File: src/rtl/mem_access_ctrl_if.sv
// Shared types plus the pipeline-side and bus-side interfaces of the
// memory-stage load/store sequencer.
package mem_access_ctrl_pkg;
    typedef enum logic [1:0] {
        MSIZE1 = 2'd0,
        MSIZE2 = 2'd1,
        MSIZE4 = 2'd2,
        MSIZE8 = 2'd3
    } msize_t;

    typedef enum logic [1:0] {
        IDLE  = 2'd0,
        BEAT0 = 2'd1,
        BEAT1 = 2'd2,
        RESP  = 2'd3
    } state_t;
endpackage

// Handshakes: a request transfers on the rising edge where req_valid && req_ready;
// resp_valid is a one-cycle pulse with no back-pressure. A bus beat holds all
// dreq_* stable while dreq_valid is high and completes on the edge where dresp_ok is high.
interface mem_req_if;
    logic                        req_valid;
    logic                        req_ready;
    logic [63:0]                 req_addr;
    logic                        req_write;
    mem_access_ctrl_pkg::msize_t req_msize;
    logic                        req_unsigned;
    logic [63:0]                 req_wdata;
    logic                        resp_valid;
    logic [63:0]                 resp_rdata;
    logic                        resp_misalign;

    modport master (
        output req_valid, req_addr, req_write, req_msize, req_unsigned, req_wdata,
        input  req_ready, resp_valid, resp_rdata, resp_misalign
    );
    modport slave (
        input  req_valid, req_addr, req_write, req_msize, req_unsigned, req_wdata,
        output req_ready, resp_valid, resp_rdata, resp_misalign
    );
endinterface

interface mem_bus_if;
    logic        dreq_valid;
    logic [63:0] dreq_addr;
    logic        dreq_write;
    logic [7:0]  dreq_strobe;
    logic [63:0] dreq_data;
    logic        dresp_ok;
    logic [63:0] dresp_data;

    modport master (
        output dreq_valid, dreq_addr, dreq_write, dreq_strobe, dreq_data,
        input  dresp_ok, dresp_data
    );
    modport slave (
        input  dreq_valid, dreq_addr, dreq_write, dreq_strobe, dreq_data,
        output dresp_ok, dresp_data
    );
endinterface

File: src/rtl/mem_access_ctrl.sv
// Memory-stage load/store sequencer: turns one pipeline access into one or two
// aligned 8-byte bus beats and returns a single extended load result.
module mem_access_ctrl
    import mem_access_ctrl_pkg::*;
#(
    parameter bit ALLOW_MISALIGNED = 1'b1
) (
    input  logic      clk,
    input  logic      resetn,
    mem_req_if.slave  req,
    mem_bus_if.master bus,
    output state_t    state_dbg
);

    state_t       state_q, state_d;
    logic [60:0]  base_q;
    logic [2:0]   off_q;
    msize_t       size_q;
    logic         write_q;
    logic         unsigned_q;
    logic         cross_q;
    logic         misalign_q;
    logic [15:0]  strobe_q;
    logic [127:0] wvec_q;
    logic [63:0]  lo_q;
    logic [63:0]  hi_q;

    logic [2:0]   off_in;
    logic [3:0]   nbytes_in;
    logic         cross_in;
    logic [15:0]  strobe_in;
    logic [127:0] wvec_in;
    logic         accept;
    logic [63:0]  field;
    logic         sext;
    logic [63:0]  load_val;

    // Strobe and write data are laid out over a 16-byte window so a split
    // access just takes the upper half on the second beat.
    always_comb begin
        off_in    = req.req_addr[2:0];
        nbytes_in = 4'd1;
        case (req.req_msize)
            MSIZE1:  nbytes_in = 4'd1;
            MSIZE2:  nbytes_in = 4'd2;
            MSIZE4:  nbytes_in = 4'd4;
            MSIZE8:  nbytes_in = 4'd8;
            default: nbytes_in = 4'd1;
        endcase
        strobe_in = ((16'd1 << nbytes_in) - 16'd1) << off_in;
        wvec_in   = {64'd0, req.req_wdata} << {off_in, 3'b000};
        cross_in  = ({1'b0, off_in} + nbytes_in) > 4'd8;
    end

    assign accept = (state_q == IDLE) && req.req_valid;

    always_ff @(posedge clk or negedge resetn) begin
        if (!resetn) begin
            state_q <= IDLE;
        end else begin
            state_q <= state_d;
        end
    end

    always_comb begin
        state_d = state_q;
        case (state_q)
            IDLE: begin
                if (req.req_valid) begin
                    state_d = (cross_in && !ALLOW_MISALIGNED) ? RESP : BEAT0;
                end
            end
            BEAT0: begin
                if (bus.dresp_ok) begin
                    state_d = cross_q ? BEAT1 : RESP;
                end
            end
            BEAT1: begin
                if (bus.dresp_ok) begin
                    state_d = RESP;
                end
            end
            RESP:    state_d = IDLE;
            default: state_d = IDLE;
        endcase
    end

    always_ff @(posedge clk or negedge resetn) begin
        if (!resetn) begin
            base_q     <= '0;
            off_q      <= '0;
            size_q     <= MSIZE1;
            write_q    <= 1'b0;
            unsigned_q <= 1'b0;
            cross_q    <= 1'b0;
            misalign_q <= 1'b0;
            strobe_q   <= '0;
            wvec_q     <= '0;
            lo_q       <= '0;
            hi_q       <= '0;
        end else begin
            if (accept) begin
                base_q     <= req.req_addr[63:3];
                off_q      <= off_in;
                size_q     <= req.req_msize;
                write_q    <= req.req_write;
                unsigned_q <= req.req_unsigned;
                cross_q    <= cross_in;
                misalign_q <= cross_in && !ALLOW_MISALIGNED;
                strobe_q   <= strobe_in;
                wvec_q     <= wvec_in;
                lo_q       <= '0;
                hi_q       <= '0;
            end
            if ((state_q == BEAT0) && bus.dresp_ok && !write_q) begin
                lo_q <= bus.dresp_data;
            end
            if ((state_q == BEAT1) && bus.dresp_ok && !write_q) begin
                hi_q <= bus.dresp_data;
            end
        end
    end

    // The addressed field starts at byte off of the merged beats; hi stays zero
    // for single-beat loads and is truncated away anyway.
    always_comb begin
        field    = 64'({hi_q, lo_q} >> {off_q, 3'b000});
        sext     = !unsigned_q;
        load_val = field;
        case (size_q)
            MSIZE1:  load_val = {{56{sext & field[7]}},  field[7:0]};
            MSIZE2:  load_val = {{48{sext & field[15]}}, field[15:0]};
            MSIZE4:  load_val = {{32{sext & field[31]}}, field[31:0]};
            default: load_val = field;
        endcase
    end

    always_comb begin
        req.req_ready     = (state_q == IDLE);
        req.resp_valid    = (state_q == RESP);
        req.resp_misalign = (state_q == RESP) && misalign_q;
        req.resp_rdata    = ((state_q == RESP) && !write_q && !misalign_q) ? load_val : 64'd0;

        bus.dreq_valid  = 1'b0;
        bus.dreq_addr   = 64'd0;
        bus.dreq_write  = 1'b0;
        bus.dreq_strobe = 8'd0;
        bus.dreq_data   = 64'd0;
        case (state_q)
            BEAT0: begin
                bus.dreq_valid  = 1'b1;
                bus.dreq_addr   = {base_q, 3'b000};
                bus.dreq_write  = write_q;
                bus.dreq_strobe = strobe_q[7:0];
                bus.dreq_data   = wvec_q[63:0];
            end
            BEAT1: begin
                bus.dreq_valid  = 1'b1;
                bus.dreq_addr   = {base_q + 61'd1, 3'b000};
                bus.dreq_write  = write_q;
                bus.dreq_strobe = strobe_q[15:8];
                bus.dreq_data   = wvec_q[127:64];
            end
            default: begin
            end
        endcase
    end

    assign state_dbg = state_q;

endmodule

File: src/flat_wrapper.sv
// flat-port wrapper written by rule: the top's interface ports become plain ports
module mem_access_ctrl_flat import mem_access_ctrl_pkg::*;
#(
    parameter bit ALLOW_MISALIGNED = 1'b1
)
  (clk, resetn, state_dbg, req_req_valid, req_req_addr, req_req_write, req_req_msize, req_req_unsigned, req_req_wdata, req_req_ready, req_resp_valid, req_resp_rdata, req_resp_misalign, bus_dreq_valid, bus_dreq_addr, bus_dreq_write, bus_dreq_strobe, bus_dreq_data, bus_dresp_ok, bus_dresp_data);
  mem_req_if req_i ();
  mem_bus_if bus_i ();
  input  logic clk;
  input  logic resetn;
  output state_t state_dbg;
  input wire logic [$bits(req_i.req_valid)-1:0] req_req_valid;
  input wire logic [$bits(req_i.req_addr)-1:0] req_req_addr;
  input wire logic [$bits(req_i.req_write)-1:0] req_req_write;
  input wire logic [$bits(req_i.req_msize)-1:0] req_req_msize;
  input wire logic [$bits(req_i.req_unsigned)-1:0] req_req_unsigned;
  input wire logic [$bits(req_i.req_wdata)-1:0] req_req_wdata;
  output wire logic [$bits(req_i.req_ready)-1:0] req_req_ready;
  output wire logic [$bits(req_i.resp_valid)-1:0] req_resp_valid;
  output wire logic [$bits(req_i.resp_rdata)-1:0] req_resp_rdata;
  output wire logic [$bits(req_i.resp_misalign)-1:0] req_resp_misalign;
  output wire logic [$bits(bus_i.dreq_valid)-1:0] bus_dreq_valid;
  output wire logic [$bits(bus_i.dreq_addr)-1:0] bus_dreq_addr;
  output wire logic [$bits(bus_i.dreq_write)-1:0] bus_dreq_write;
  output wire logic [$bits(bus_i.dreq_strobe)-1:0] bus_dreq_strobe;
  output wire logic [$bits(bus_i.dreq_data)-1:0] bus_dreq_data;
  input wire logic [$bits(bus_i.dresp_ok)-1:0] bus_dresp_ok;
  input wire logic [$bits(bus_i.dresp_data)-1:0] bus_dresp_data;
  assign req_i.req_valid = req_req_valid;
  assign req_i.req_addr = req_req_addr;
  assign req_i.req_write = req_req_write;
  assign req_i.req_msize = req_req_msize;
  assign req_i.req_unsigned = req_req_unsigned;
  assign req_i.req_wdata = req_req_wdata;
  assign req_req_ready = req_i.req_ready;
  assign req_resp_valid = req_i.resp_valid;
  assign req_resp_rdata = req_i.resp_rdata;
  assign req_resp_misalign = req_i.resp_misalign;
  assign bus_dreq_valid = bus_i.dreq_valid;
  assign bus_dreq_addr = bus_i.dreq_addr;
  assign bus_dreq_write = bus_i.dreq_write;
  assign bus_dreq_strobe = bus_i.dreq_strobe;
  assign bus_dreq_data = bus_i.dreq_data;
  assign bus_i.dresp_ok = bus_dresp_ok;
  assign bus_i.dresp_data = bus_dresp_data;
  mem_access_ctrl #(.ALLOW_MISALIGNED(ALLOW_MISALIGNED)) u_core (.clk(clk), .resetn(resetn), .req(req_i), .bus(bus_i), .state_dbg(state_dbg));
endmodule
File: config.mk
export PLATFORM = asap7
export DESIGN_NAME = mem_access_ctrl_flat
export DESIGN_NICKNAME = d
export VERILOG_FILES = /design/src/rtl/mem_access_ctrl_if.sv /design/src/rtl/mem_access_ctrl.sv /design/src/flat_wrapper.sv
export SDC_FILE = /design/constraint.sdc
export NUM_CORES = 1
export LEC_CHECK = 0
export ABC_CLOCK_PERIOD_IN_PS = 1200
export BUFFER_PORTS_ARGS = -buffer_cell BUFx2_ASAP7_75t_R
export CAP_MARGIN = 5
export CORE_UTILIZATION = 45
export CORNER = WC
export DETAILED_ROUTE_END_ITERATION = 10
export PLACE_DENSITY = 0.7
export RECOVER_POWER = 25
export REMOVE_ABC_BUFFERS = 1
export SYNTH_ARGS = -nofsm -noshare
export SYNTH_HDL_FRONTEND = slang
export SYNTH_SLANG_ARGS = --single-unit
export TNS_END_PERCENT = 20
File: constraint.sdc
# times in ps, capacitances in fF
create_clock -name clk -period 1200 [get_ports clk]
set_input_delay 60 -clock clk [delete_from_list [all_inputs] [get_ports clk]]
set_output_delay 60 -clock clk [all_outputs]
set_load 2 [all_outputs]
=== Yosys cells after proc, flatten, opt, wreduce, memory -nomap -nowiden ===
Cells that the tools add are included.
Widths: inputs -> output; s select.

* Add/subtract/negate cells: 3
* Multipliers: 0
* Div/mod/pow operators: 0
* Order comparisons: 1
* Equal/unequal tests: 11
* Shift-type cells: 4
* Multiplexer cells: 16
* Bitwise gates (word level): 3
* Reductions and logical operators: 15

{| class="wikitable"
|+ Operators with widths
! operator !! count
|-
| $mux 64 || 4
|-
| $pmux 64 s2 || 2
|-
| $pmux 64 s3 || 1
|-
| $shl 64x6->128 || 1
|-
| $shr 128x6->64 || 1
|-
| $add 61x1->61 const B || 1
|-
| $pmux 4 s4 || 1
|-
| $pmux 8 s2 || 1
|-
| $shl 1x4->16 const A || 1
|-
| $shl 16x3->16 || 1
|-
| $sub 16x1->16 const B || 1
|-
| $eq 2x2->1 const B || 5
|-
| $pmux 2 s4 || 1
|-
| $eq 2x1->1 const B || 3
|-
| $logic_and 1x1->1 || 6
|-
| $logic_not 2->1 || 3
|-
| $mux 2 || 3
|-
| $ne 2x2->1 const B || 3
|-
| $add 3x4->4 || 1
|-
| $gt 4x4->1 const B || 1
|-
| $reduce_bool 2->1 || 2
|-
| $and 1x1->1 || 3
|-
| $mux 1 || 3
|-
| $reduce_and 3->1 || 1
|-
| 2 further kinds || 3
|}

* Register bits: 343
* Latch bits: 0
* Memory bits (writable): 0
* ROM bits: 0
* Output and inout bits: 207
* Memories kept: 0

=== Depth between registers and ports, before layout ===
* Depth after elaboration: 5
* Mapped depth: 10
* Depth with buffers taken out: 6

=== Worst setup path before layout ===
OpenSTA, ideal clock, no wires.

* Path kind: flip-flop to output port
* Start point: register u_core.base_q[1]
* End point: output bus_dreq_addr[60]
* Arrival time: 572.3 ps
* Required time: 1140.0 ps
* Setup slack: 567.7 ps
* Cell stages (with the launch flop): 10
* Buffers on the path: 3
* Cell sequence: DFFASRHQNx1 BUFx6f OR4x2 OR4x1 BUFx6f OR4x2 OR5x1 OAI21x1 OA211x2 BUFx6f

* Cells in the longest elaborated chain, start to end: 2

{| class="wikitable"
|+ RTL lines
! element !! RTL line !! source
|-
| from (decl) || mem_access_ctrl.sv:16 || <nowiki>logic [60:0] base_q;</nowiki>
|-
| from (signal assigned) || mem_access_ctrl.sv:103 || <nowiki>base_q <= req.req_addr[63:3];</nowiki>
|-
| $add 61x1->61 || mem_access_ctrl.sv:159 || <nowiki>bus.dreq_addr = {base_q + 61'd1, 3'b000};</nowiki>
|-
| $pmux 64 s2 || mem_access_ctrl.sv:149 || <nowiki>case (state_q)</nowiki>
|-
| to (decl) || flat_wrapper.sv:23 || <nowiki>output wire logic [$bits(bus_i.dreq_addr)-1:0] bus_dreq_addr;</nowiki>
|}

Every way passes these cells.

=== Worst setup path after layout ===
* Start point: register u_core.off_q[2]
* End point: output req_resp_rdata[61]

* Cells in the longest elaborated chain, start to end: 4
* Elaborated cells on any way between the ends: 6
* Classes of those cells: shift (1); mux (2); bitwise (3)

{| class="wikitable"
|+ RTL lines
! element !! RTL line !! source
|-
| from (decl) || mem_access_ctrl.sv:17 || <nowiki>logic [2:0] off_q;</nowiki>
|-
| from (signal assigned) || mem_access_ctrl.sv:104 || <nowiki>off_q <= off_in;</nowiki>
|-
| $shr 128x6->64 (*) || mem_access_ctrl.sv:127 || <nowiki>field = 64'({hi_q, lo_q} >> {off_q, 3'b000});</nowiki>
|-
| $and 1x1->1 (on tied branches) || mem_access_ctrl.sv:133, mem_access_ctrl.sv:131, mem_access_ctrl.sv:132 ||
|-
| $pmux 64 s3 (*) || mem_access_ctrl.sv:130 || <nowiki>case (size_q)</nowiki>
|-
| $mux 64 (*) || mem_access_ctrl.sv:142 || <nowiki>req.resp_rdata = ((state_q == RESP) && !write_q && !misalign_q) ? load_val : 64'd0;</nowiki>
|-
| to (decl) || flat_wrapper.sv:20 || <nowiki>output wire logic [$bits(req_i.resp_rdata)-1:0] req_resp_rdata;</nowiki>
|}

Every way passes the cells marked *; elsewhere a longest branch is shown, timed or not.

==> flow_metrics.tcl <==
set metrics [dict create \
    status "finished, violations left" \
    violations "max-slew violations" \
    path_max_fanout 51 \
    period_needed_ps 1023 \
    row_count 99 \
    ir_drop_uv 2020 \
    reg2reg_to "u_core.lo_q[28]" \
    required_ps 1140 \
    reg2reg_slack_ps 455 \
    coreArea_sq_um 716 \
    clk_path_buf_depth 3 \
    n_antenna_cell 0 \
    leakage_nw 3910 \
    hold_path_depth 4 \
    syn-cell-area_sq_um 324 \
    syn_area_per_cell_sq_um 0.133 \
    rsz0062_at_grt "false" \
    vias 27990 \
    dpl.hpwl_mm 6.58 \
    clk_pin_slew_ps 24 \
    async_flop_share 1.00 \
    drv_slew 256 \
    m3_wirelength_mm 4.68 \
    grt-ovfl-total 0 \
    dr.pass1.iters 4 \
    grt_usage 0.132 \
    r2r-start "u_core.state_dbg[0]" \
    ys_types 37 \
    setup_tns_ps 0 \
    post_cts.repair.setup_buffers 0 \
    worstHoldStart "req_req_wdata[12]" \
    antenna_left 0 \
    finalWeightedCongestion 0.609 \
    start_util 0.452 \
    cpMostUsedCell "BUFx2" \
    critical_path_class "reg -> out" \
    setup_ws_ps 177 \
    hold_class "in -> reg" \
    io_pins 407 \
    wl_m2_mm 3.17 \
    cp_slowest_cell "INVx2" \
    clk_latency_ps 129 \
    placed_area_sq_um 359 \
    reg2reg_depth 6 \
    synth_flop_cell "DFFASRHQNx1" \
    wl_m4_mm 1.26 \
    grt_pass1_vias 25385 \
    layout-drive-gt1-share 0.406 \
    drc 0 \
    path_cells "BUFx3 -> INVx2 -> NAND2x1 -> OA222x2 -> AND5x1 -> AO221x1 -> BUFx2 -> OA21x2 -> BUFx2" \
    fmax_ghz 0.977 \
    synth_seq_cells 325 \
    slowest_delay_ps 119 \
    max-cap-violations 0 \
    yosys_warnings 1 \
    crit_path_end_kind "output pin" \
    htreeDepth 1 \
    wl_mm 9.49 \
    fin_crit_sh 0.853 \
    setup_viol 0 \
    clock-sinks 325 \
    port-buffer-count 402 \
    postSynthCellCount 2437 \
    whs_ps 6.18 \
    fin_nets 3503 \
    final_area_sq_um 392 \
    cts_made_buffers 21 \
    grt_start_max_net_pins 113 \
    fin_skew_ps 9.70 \
    place_ws_ps 340 \
    die_h_um 28.8 \
    finalHoldViolCount 0 \
    viasPerCell 7.85 \
    worstSetupStartpointType "register" \
    p_total_w 0.00162 \
    hold_end "u_core.wvec_q[20]" \
    worstMarginPinSlew_ps 508 \
    die_x_um 28.8 \
    drt_iter0_markers 712 \
    powerDensity_nw_per_um2 4120 \
    die_area_sq_um 831 \
    ys_seq_area_frac 0.381 \
    cts_root_buf "BUFx8" \
    grt_pass1_wl_mm 14.1 \
    relSlewSlack -0.587 \
    syn_to_final_growth_pct 21.0 \
    cts_tree "built" \
    worstPathArrival_ps 963 \
    avgRoutedWirePerCell_um 2.66 \
]
==> timing repair <==
action                                 4_1_cts  5_1_grt
hold buffers                               331        0
endpoints found under the hold margin      317        0
setup endpoints to repair                    0        0
==> report_power, final <==
| part | switching [W] | internal, W |
|---|---|---|
| clock network | 0.0000943 | 0.000108 |
| registers | 0.000115 | 0.000391 |
| logic | 0.000464 | 0.000439 |
| total | 0.000673 | 0.000938 |
==> per-stage QoR <==
step | instances | utilization
finish | 3565 | 0.547
global route | 3565 | 0.547
CTS | 3565 | 0.548
detailed placement | 3197 | 0.502
global placement | 3197 | 0.502
floorplan | 2515 | -
==> cells in the mapped netlist (all sizes together) (2+ instances only) <==
cell	n	share of area
DFFASRHQN	325	0.38
BUF	249	0.058
AO21	242	0.065
INV	238	0.032
NAND2	171	0.046
AND2	163	0.044
AO22	158	0.064
OA21	150	0.047
OA211	136	0.049
NOR2	116	0.031
OAI22	104	0.047
AOI21	67	0.024
OR2	51	0.014
OR4	46	0.015
OR3	42	0.011
AND3	31	0.0084
AO221	26	0.012
AO32	24	0.0086
XOR2	23	0.011
OAI21	20	0.0072
AOI22	18	0.0081
OR5	13	0.0047
AOI211	11	0.0059
XNOR2	5	0.0025
AND5	2	0.00072
==> worst max path at each step <==
stage,from,endpoint,slack [ps],cells past startpoint
after global routing,u_core.off_q[2],req_resp_rdata[45],154,9
after detailed placement,u_core.off_q[2],req_resp_rdata[37],340,9
after CTS,u_core.off_q[2],req_resp_rdata[37],195,9
final,u_core.off_q[2],req_resp_rdata[61],177,9
after floorplan,u_core.state_dbg[1],u_core.lo_q[0],-1380,3
after global placement,u_core.off_q[2],req_resp_rdata[44],365,9
==> layout by cell type, fill, tap and decap left out, types with 6 or more instances in the layout <==
master | netlist | routed
OA21x2 | 150 | 150
AO21x1 | 242 | 242
BUFx2 | 241 | 747
XOR2x2 | 23 | 23
AOI21x1 | 67 | 67
NOR2x1 | 116 | 116
BUFx5 | 0 | 7
OR4x1 | 39 | 39
AOI211x1 | 11 | 11
OR4x2 | 7 | 7
OR2x2 | 49 | 49
TIEHIx1 | 1 | 325
BUFx3 | 1 | 7
AO22x1 | 158 | 158
AOI22x1 | 18 | 18
OAI21x1 | 20 | 20
AO32x1 | 24 | 24
OA211x2 | 136 | 136
NAND2x1 | 171 | 171
OR3x1 | 42 | 42
INVx1 | 238 | 231
DFFASRHQNx1 | 325 | 325
AND2x2 | 163 | 163
AND3x1 | 31 | 31
AO221x1 | 26 | 26
OAI22x1 | 104 | 104
OR5x1 | 12 | 12
BUFx16f | 0 | 18
INVx3 | 0 | 6
==> area by class of cell <==
type | count | area, sq um
repair buffers | 765 | 56.5
tie cells | 329 | 14.4
flip-flops and latches | 325 | 123
clock inverters | 9 | 0.758
clock buffers | 28 | 7.67
fillers | 3772 | 324
multi-input cells | 1623 | 171
well taps | 248 | 7.23
inverters | 238 | 10.6
==> metal layers <==
metal | track usage | share of wire | vias up
M5 | 0.0308 | 0.040 | 0
M7 | 0 | 0 | -
M6 | 0 | 0 | 0
M2 | 0.307 | 0.33 | 15371
M3 | 0.274 | 0.49 | 2349
M1 | - | - | 9938
M4 | 0.0336 | 0.13 | 332
==> cells by family (layout without fill, tap and decap cells) <==
kind of cell               count (synthesis)  after routing  share of synthesized area
AOI/OAI and AO/OA                        957            957                      0.339
and+or+nand+nor                          637            637                      0.176
buffers and inverters                    487           1040                     0.0898
DFF                                      325            325                      0.381
xor gates and xnor gates                  28             28                     0.0139
other                                      2            329                   0.000270
adders and majority gates                  1              1                   0.000405
==> critical path: cells and delay by family (launching register included) <==
| family | cells | cell delay (ps) |
|---|---|---|
| buffers and inverters | 4 | 341 |
| AO/OA/AOI/OAI | 3 | 191 |
| AND/OR/NAND/NOR | 2 | 186 |
| flip-flops | 1 | 81 |
==> flip-flops by register name (all words and copies together), names as in the netlist <==
signal and cells:
u_core.size_q 2, u_core.base_q 61, u_core.write_q 1, u_core.lo_q 64, u_core.off_q 3, u_core.strobe_q 15
u_core.hi_q 56, u_core.unsigned_q 1, u_core.wvec_q 120, u_core.state_dbg 2
(Power assumes the default switching activity.)
